--- src/rtl/word_array_ctrl.sv ---
// Access sequencer for a bank of word stores: turns a valid/ready request into
// ordered sel_x / op / in_bus strobes and returns a registered response.
module word_array_ctrl #(
   parameter int unsigned NUM_WORDS    = 4,
   parameter int unsigned ADDR_W       = 2,
   parameter int unsigned DATA_W       = 8,
   parameter int unsigned WRITE_CYCLES = 2,
   parameter int unsigned READ_CYCLES  = 1
) (
   input  logic                 clk,
   input  logic                 rst,
   input  logic                 req_valid,
   output logic                 req_ready,
   input  logic                 req_we,
   input  logic [ADDR_W-1:0]    req_addr,
   input  logic [DATA_W-1:0]    req_wdata,
   output logic                 rsp_valid,
   input  logic                 rsp_ready,
   output logic [DATA_W-1:0]    rsp_rdata,
   output logic                 rsp_err,
   output logic [NUM_WORDS-1:0] sel_x,
   output logic                 op,
   output logic [DATA_W-1:0]    in_bus,
   input  logic [DATA_W-1:0]    out_bus
);

   localparam int unsigned CNT_W = 4;

   typedef enum logic [2:0] {IDLE, SETUP, WRITE, HOLD, READ, RESP} state_t;

   state_t               state, state_n;
   logic                 we_q, we_n;
   logic [ADDR_W-1:0]    addr_q, addr_n;
   logic [DATA_W-1:0]    wdata_q, wdata_n;
   logic [CNT_W-1:0]     cnt_q, cnt_n;
   logic [NUM_WORDS-1:0] sel_n;
   logic                 op_n;
   logic [DATA_W-1:0]    in_bus_n;
   logic                 rsp_valid_n;
   logic [DATA_W-1:0]    rsp_rdata_n;
   logic                 rsp_err_n;
   logic                 addr_ok;
   logic [NUM_WORDS-1:0] sel_hot;

   assign req_ready = (state == IDLE) && !rst;
   assign addr_ok   = 32'(addr_q) < NUM_WORDS;
   assign sel_hot   = NUM_WORDS'(1) << addr_q;

   // State and registered outputs
   always_ff @(posedge clk or posedge rst) begin
      if (rst) begin
         state     <= IDLE;
         we_q      <= 1'b0;
         addr_q    <= '0;
         wdata_q   <= '0;
         cnt_q     <= '0;
         sel_x     <= '0;
         op        <= 1'b0;
         in_bus    <= '0;
         rsp_valid <= 1'b0;
         rsp_rdata <= '0;
         rsp_err   <= 1'b0;
      end else begin
         state     <= state_n;
         we_q      <= we_n;
         addr_q    <= addr_n;
         wdata_q   <= wdata_n;
         cnt_q     <= cnt_n;
         sel_x     <= sel_n;
         op        <= op_n;
         in_bus    <= in_bus_n;
         rsp_valid <= rsp_valid_n;
         rsp_rdata <= rsp_rdata_n;
         rsp_err   <= rsp_err_n;
      end
   end

   // Next state and next output values; sel_n defaults low so select is
   // only raised while sitting in WRITE/READ with op and in_bus already stable.
   always_comb begin
      state_n     = state;
      we_n        = we_q;
      addr_n      = addr_q;
      wdata_n     = wdata_q;
      cnt_n       = cnt_q;
      sel_n       = '0;
      op_n        = op;
      in_bus_n    = in_bus;
      rsp_valid_n = rsp_valid;
      rsp_rdata_n = rsp_rdata;
      rsp_err_n   = rsp_err;
      case (state)
         IDLE: begin
            if (req_valid) begin
               state_n  = SETUP;
               we_n     = req_we;
               addr_n   = req_addr;
               wdata_n  = req_wdata;
               op_n     = req_we;
               in_bus_n = req_we ? req_wdata : '0;
            end
         end
         SETUP: begin
            cnt_n = '0;
            if (!addr_ok) begin
               state_n     = RESP;
               rsp_valid_n = 1'b1;
               rsp_err_n   = 1'b1;
               op_n        = 1'b0;
               in_bus_n    = '0;
            end else begin
               state_n = we_q ? WRITE : READ;
               sel_n   = sel_hot;
            end
         end
         WRITE: begin
            if (cnt_q == CNT_W'(WRITE_CYCLES - 1)) begin
               state_n = HOLD;
            end else begin
               cnt_n = cnt_q + CNT_W'(1);
               sel_n = sel_hot;
            end
         end
         HOLD: begin
            state_n     = RESP;
            rsp_valid_n = 1'b1;
            op_n        = 1'b0;
            in_bus_n    = '0;
         end
         READ: begin
            if (cnt_q == CNT_W'(READ_CYCLES - 1)) begin
               state_n     = RESP;
               rsp_valid_n = 1'b1;
               rsp_rdata_n = out_bus;
            end else begin
               cnt_n = cnt_q + CNT_W'(1);
               sel_n = sel_hot;
            end
         end
         RESP: begin
            if (rsp_ready) begin
               state_n     = IDLE;
               rsp_valid_n = 1'b0;
               rsp_err_n   = 1'b0;
               rsp_rdata_n = '0;
               cnt_n       = '0;
            end
         end
         default: state_n = IDLE;
      endcase
   end

endmodule

--- config.mk ---
export PLATFORM = asap7
export DESIGN_NAME = word_array_ctrl
export DESIGN_NICKNAME = d
export VERILOG_FILES = /design/src/rtl/word_array_ctrl.sv
export SDC_FILE = /design/constraint.sdc
export NUM_CORES = 1
export LEC_CHECK = 0
export BUFFER_PORTS_ARGS = -buffer_cell BUFx2_ASAP7_75t_R
export CELL_PAD_IN_SITES_DETAIL_PLACEMENT = 1
export CELL_PAD_IN_SITES_GLOBAL_PLACEMENT = 2
export CORE_UTILIZATION = 35
export CORNER = TC
export DETAILED_ROUTE_END_ITERATION = 7
export GPL_TIMING_DRIVEN = 1
export PLACE_DENSITY_LB_ADDON = 0.1
export SETUP_SLACK_MARGIN = 50.0
export SYNTH_ARGS = -nofsm -noshare
export SYNTH_HDL_FRONTEND = slang
export SYNTH_SLANG_ARGS = --single-unit
--- constraint.sdc ---
# times in ps, capacitances in fF
create_clock -name clk -period 240 [get_ports clk]
set_input_delay 24 -clock clk [delete_from_list [all_inputs] [get_ports clk]]
set_output_delay 24 -clock clk [all_outputs]
set_load 10 [all_outputs]
==> summary.md, run 1 <==
| Metric | Value |
|---|---|
| Status | `finished, violations left` |
| Failing checks | `setup timing` |
| I/O pins | `47` |
| Design Power | `1.10 mW` |
| Cts bufs inserted | `5` |
| Clock skew | `approximately 4.0 ps` |
| Multi-input combinational cell area | `9.86 sq um` |
| Register bit total from synthesis | `32` |
| Synth top area share | `52.5%` |
| RSZ-0062 raised after global routing | `true` |
| Psw | `between 0.4 and 0.5 mW` |
| Routed M2 length | `218 um` |
| Fmax | `4.08 GHz` |
| Most frequent cells in the layout | `46 x BUFx2, 32 x DFFASRHQNx1, 32 x TIEHIx1` |
| Non-Filler Instances | `340` |
| Final setup viols | `3` |
| Vias in the first global route | `approximately 1900` |
| Crit path required time | `around 280 ps` |
| Die width | `between 10 and 15 um` |
| Arrival @ worst endpoint | `roughly 280 ps` |
| Synthesized area | `about 23 sq um` |
| Total track usage | `7.13%` |
| Layout area overhead | `59.6%` |
| Tmin final | `roughly 250 ps` |
| Yosys warnings | `1` |
| PD cells | `about 30000 mW/mm^2` |
| M3 wire len | `311 um` |
| PortBufs | `between 40 and 50` |
| Largest net degree at the start of global routing | `33` |
| Part of the power in the clock network | `under 10%` |
| Sequential area share after synthesis | `a little over half` |
| Proportion of layout cells with a drive suffix above 1 | `a little under three fifths` |
| N_diodes | `0` |
| Fill cells | `~460` |
| Die height | `10.1 um` |
| Clk slew on worst S/H paths | `between 30 and 40 ps` |
| Sw Share | `44.3%` |
| Core Area | `about 63 sq um` |
| Worst slew pin tran | `between 90 and 100 ps` |
| Most common cell after layout, fill and taps aside | `BUFx2` |
| DR pass1 iterations | `2` |
| Worst path max stage delay | `70 ps` |
| Cells along the critical path | `BUFx6f -> BUFx12f -> NAND2x2 -> NOR3x2 -> AOI211x1 -> AO21x1 -> AO21x2` |
| Max Buffers Root-to-Sink | `2` |
| CTS Sinks | `32` |
| CTS root buffer | `BUFx2` |
| Fin Setup TNS | `-12.0 ps` |
| Worst reg2reg setup slack | `-5 ps` |
| Cells after synthesis | `around 150` |
| Post-Place Cells | `around 290` |
| Period utilization | `102%` |
| Final hold vios | `0` |
| Combinational fraction of design power | `between 60 and 70%` |
| Kind of critical path | `flop to flop` |
| Skew-Pair Late Insertion Delay | `approximately 50 ps` |
| Total die area | `103 sq um` |
| TritonCTS clock tree | `built` |
| Final HPWL DP | `roughly 390 um` |
| # Max-Cap Violations | `0` |
| Global placement routability congestion | `roughly 0.53` |
| DRC | `0` |
| Distinct cells, synth | `30` |
| Sequential cell area | `around 12 sq um` |
| Worst hold path class | `primary input to flop` |
| Critical path endpoint category | `flop` |
| Via count | `1920` |
| # rows | `29` |
| Drt wl/cell | `approximately 1.8 um` |
| Fin Hold WS | `~3 ps` |
| 1st-iter DRT viols | `26` |
| Grt ovf | `0` |
| Final setup margin | `-5.14 ps` |
| Sequential power share | `between 20% and 30%` |
| H-tree levels | `2` |
| Synthesized area per cell | `between 0.15 and 0.2 sq um` |
| Dominant cells by area after synthesis | `DFFASRHQNx1 52%, AO22x2 10%, INVx1 6.8%, AO21x1 4.2%, AND3x1 3.8%` |
| Int Pwr | `about 0.61 mW` |
| Leak Pwr | `31.0 nW` |
| NumNets Final | `about 300` |
| Synth area leader | `DFFASRHQNx1` |
| Initial core utilization | `between 30 and 40%` |
| Worst Setup Start Kind | `flop` |
| VDD IR max | `0.00590 V` |
| Worst slew margin | `a little over two thirds` |
| Max-slew violation count | `0` |
| Slowest-stage cell, CP | `DFFASRHQNx1` |
| First-pass GRT wire length | `919 um` |
| Via density | `roughly 5.6` |
| Util after Layout | `between 50% and 60%` |
| Final instance area | `~37 sq um` |
| Placed Area | `just under 30 sq um` |
| Routed Antenna Nets | `0` |
| CP Max Fanout | `4` |
| Pre-CTS WS | `around 8.0 ps` |
| M4 Routed Length | `around 42 um` |
| Final wirelength | `approximately 600 um` |
critical path: cells and delay by family, from the launching register on:
kind            cells  cell delay, ps
flops               1              70
compound gates      3              75
buf+inv             2              45
simple gates        2              37
final timing paths:
kind,to,depth (start not counted),start
worst max-delay path,cnt_q[2]$_DFFE_PP0P_,7,state[0]$_DFFE_PP0P_
worst min-delay path,in_bus[7]$_DFFE_PP0P_,3,req_wdata[7]
worst max register to register,cnt_q[2]$_DFFE_PP0P_,7,state[0]$_DFFE_PP0P_
worst min register to register,sel_x[2]$_DFF_PP0_,1,addr_q[0]$_DFFE_PP0P_
max in group asynchronous,state[1]$_DFFE_PP0P_,3,rst
min in group asynchronous,sel_x[3]$_DFF_PP0_,3,rst
registers in the layout, summed over array words and instances, names as in the netlist:
register   count
sel_x          4
cnt_q          4
rsp_valid      1
state          3
addr_q         2
in_bus         8
op             1
rsp_rdata      8
we_q           1
logic make-up after synthesis:
family / synth area share (%)
other: 0.379
AO/OA/AOI/OAI: 24.5
AND/OR/NAND/NOR: 13.7
flip-flops: 52.5
buffers and inverters: 8.96
per-layer routing:
layer	vias to the layer above	part of all wire (%)	GRT usage, %
M7	-	0	0
M6	0	0	0
M5	0	4.7	2.66
M4	34	7.0	2.11
M3	107	52	15.4
M2	1046	36	14.4
M1	733	-	-
cells in the mapped netlist:
master and n:
OA211x2 2, NOR3x2 1, AOI211x1 1, AOI22x1 1
OA21x2 5, AND4x2 2, AO22x2 16, BUFx3 1
OAI22x1 2, AND3x1 10, AND4x1 1, NAND2x1 6
AO21x2 5, BUFx2 2, AO221x1 1, DFFASRHQNx1 32
AO32x1 1, NOR2x2 1, BUFx6f 1, OAI21x1 2
BUFx4f 1, OR4x2 1, OR2x4 1, NOR2x1 2
AO21x1 11, AND2x2 5, NAND2x2 1, TIELOx1 1
TIEHIx1 1, INVx1 36
power groups by stage:
stage | clock (mW) | combinational [mW] | sequential, mW
3_3_place_gp | 0 | 0.542 | 0.245
6_report | 0.105 | 0.758 | 0.240
3_5_place_dp | 0 | 0.547 | 0.246
2_1_floorplan | 0 | 0.453 | 0.246
4_1_cts | 0.107 | 0.678 | 0.239
5_1_grt | 0.111 | 0.781 | 0.243
cell type report:
| type | instances | area share (%) |
|---|---|---|
| Clock buffer | 7 | 1.94 |
| Clock inverter | 1 | 0.198 |
| Inverter | 36 | 4.66 |
| Multi-Input combinational cell | 80 | 26.7 |
| Sequential cell | 32 | 32.9 |
| Tap cell | 58 | 4.58 |
| Tie cell | 33 | 3.91 |
| Timing Repair Buffer | 93 | 25.1 |
timing repair:
item / CTS / global route
endpoints found under the setup margin: 48 / 50
hold endpoints to repair: 18 / 1
hold buffers: 18 / 1
pin swaps: 24 / 13
cloned: 2 / 0
setup buffers: 16 / 7
resized for setup: 40 / 43
No activity file was read; power rests on OpenSTA's default activity.
==> run 2, diff against run 1 <==
- RECOVER_POWER: unset -> 25
==> summary.md, run 2 (synthesized netlist as in run 1, its figures left out) <==
| Metric | Value |
|---|---|
| Top Family by Delay on Critical Path | `compound AO/OA/AOI/OAI gates` |
| Max Buffers Root-to-Sink | `2` |
| Final HPWL DP | `approximately 390 um` |
| Proportion of layout cells with a drive suffix above 1 | `between 50% and 60%` |
| H-tree levels | `2` |
| DR pass1 iterations | `2` |
| CP Max Fanout | `4` |
| Top flop regs | `in_bus (8), rsp_rdata (8)` |
| Largest net degree at the start of global routing | `33` |
| M3 wire len | `a little over 300 um` |
| # rows | `29` |
| 1st-iter DRT viols | `26` |
| Initial core utilization | `between 30% and 40%` |
| Fill cells | `465` |
| Worst Setup Start Kind | `flop` |
| Worst hold path class | `primary input to flop` |
| Cts bufs inserted | `5` |
| Clk slew on worst S/H paths | `approximately 31 ps` |
| NumNets Final | `approximately 300` |
| Crit path required time | `276 ps` |
| Final instance area | `between 30 and 40 sq um` |
| Period utilization | `102%` |
| M4 Routed Length | `42 um` |
| Most common cell after layout, fill and taps aside | `BUFx2` |
| Worst slew margin | `55.8%` |
| Grt ovf | `0` |
| Fin Hold WS | `approximately 2.9 ps` |
| First-pass GRT wire length | `slightly above 900 um` |
| Routed Antenna Nets | `0` |
| CTS Sinks | `32` |
| Final setup viols | `3` |
| Total track usage | `under 10%` |
| TritonCTS clock tree | `built` |
| Pre-CTS WS | `between 8 and 9 ps` |
| Via density | `~5.6` |
| CTS root buffer | `BUFx2` |
| Final setup margin | `-5.14 ps` |
| Leak Pwr | `around 31 nW` |
| PD cells | `approximately 30000 mW/mm^2` |
| # Max-Cap Violations | `0` |
| Global placement routability congestion | `between 0.5 and 0.6` |
| Worst path buffer plus inverter count | `2` |
| Cells along the critical path | `BUFx6f -> BUFx12f -> NAND2x2 -> NOR3x2 -> AOI211x1 -> AO21x1 -> AO21x2` |
| Worst slew pin tran | `approximately 140 ps` |
| Post-Place Cells | `around 290` |
| Worst path max stage delay | `approximately 70 ps` |
| Critical path endpoint category | `flop` |
| Design Power | `approximately 1.1 mW` |
| Core Area | `63.0 sq um` |
| Top layer in use | `M5` |
| Total die area | `103 sq um` |
| Failing checks | `setup timing` |
| RSZ-0062 raised after global routing | `true` |
| Fmax | `roughly 4.1 GHz` |
| Via count | `about 1900` |
| Most frequent cells in the layout | `47 x BUFx2, 32 x DFFASRHQNx1, 32 x TIEHIx1` |
| Die width | `between 10 and 15 um` |
| DRC | `0` |
| Clock skew | `roughly 4 ps` |
| Util after Layout | `58.5%` |
| Arrival @ worst endpoint | `281 ps` |
| Worst reg2reg setup slack | `-5 ps` |
| Fin Setup TNS | `-12.0 ps` |
| N_diodes | `0` |
| Skew-Pair Late Insertion Delay | `between 50 and 60 ps` |
| Final hold vios | `0` |
| Status | `finished, violations left` |
| Die height | `between 10 and 15 um` |
| Max-slew violation count | `0` |
| Kind of critical path | `flop to flop` |
| I/O pins | `47` |
| PortBufs | `45` |
| Placed Area | `just under 30 sq um` |
| Non-Filler Instances | `340` |
| Layout area overhead | `59.6%` |
| Final wirelength | `between 600 and 700 um` |
| Routed M2 length | `between 200 and 250 um` |
| Slowest-stage cell, CP | `DFFASRHQNx1` |
| Tmin final | `~250 ps` |
| VDD IR max | `around 0.0059 V` |
| Vias in the first global route | `~1900` |
| Drt wl/cell | `around 1.8 um` |
==> run 2: cell count changes in the layout (fill, tap and decap cells not counted) <==
cell   delta
BUFx3     -1
BUFx2     +1
==> run 2: power breakdown <==
part	leakage (nW)	switching, mW	total [mW]	internal, mW
clock	0.895	0.0548	0.105	0.0506
combinational	24.9	0.409	0.757	0.348
sequential	5.13	0.0252	0.240	0.215
total	31.0	0.489	1.10	0.614
==> run 2: layer usage <==
layer	up-vias	track usage (%)
M7	-	0
M6	0	0
M5	0	2.66
M4	34	2.11
M3	107	15.4
M2	1043	14.4
M1	733	-
==> run 2: what timing repair did <==
action / 4_1_cts / 5_1_grt
hold buffers: 18 / 1
pin swaps: 24 / 13
gates cloned: 2 / 0
setup buffers: 16 / 7
setup endpoints to repair: 48 / 50
resized for setup: 40 / 43
endpoints found under the hold margin: 18 / 1
==> run 2: path summary, 6_finish.rpt <==
kind | startpoint | endpoint | cells after the start
setup / recovery | state[0]$_DFFE_PP0P_ | cnt_q[2]$_DFFE_PP0P_ | 7
hold / removal | req_wdata[7] | in_bus[7]$_DFFE_PP0P_ | 3
setup reg to reg | state[0]$_DFFE_PP0P_ | cnt_q[2]$_DFFE_PP0P_ | 7
hold reg to reg | addr_q[0]$_DFFE_PP0P_ | sel_x[2]$_DFF_PP0_ | 1
max in group asynchronous | rst | state[1]$_DFFE_PP0P_ | 3
min in group asynchronous | rst | sel_x[3]$_DFF_PP0_ | 3
==> run 2: layout make-up <==
class	instances	area (sq um)	share of cell area, %
multi-input cells	80	9.86	26.7
inverters	36	1.72	4.67
clock buffers	7	0.714	1.94
well taps	58	1.69	4.59
clock inverters	1	0.0729	0.198
tie cells	33	1.44	3.91
flip-flops and latches	32	12.1	32.9
repair buffers	93	9.24	25.1
==> run 2: worst register-to-register path: stages, from the launching register on <==
cell and delay, ps:
DFFASRHQNx1 70, BUFx6f 27, BUFx12f 19, NAND2x2 17, NOR3x2 21, AOI211x1 31
AO21x1 24, AO21x2 20
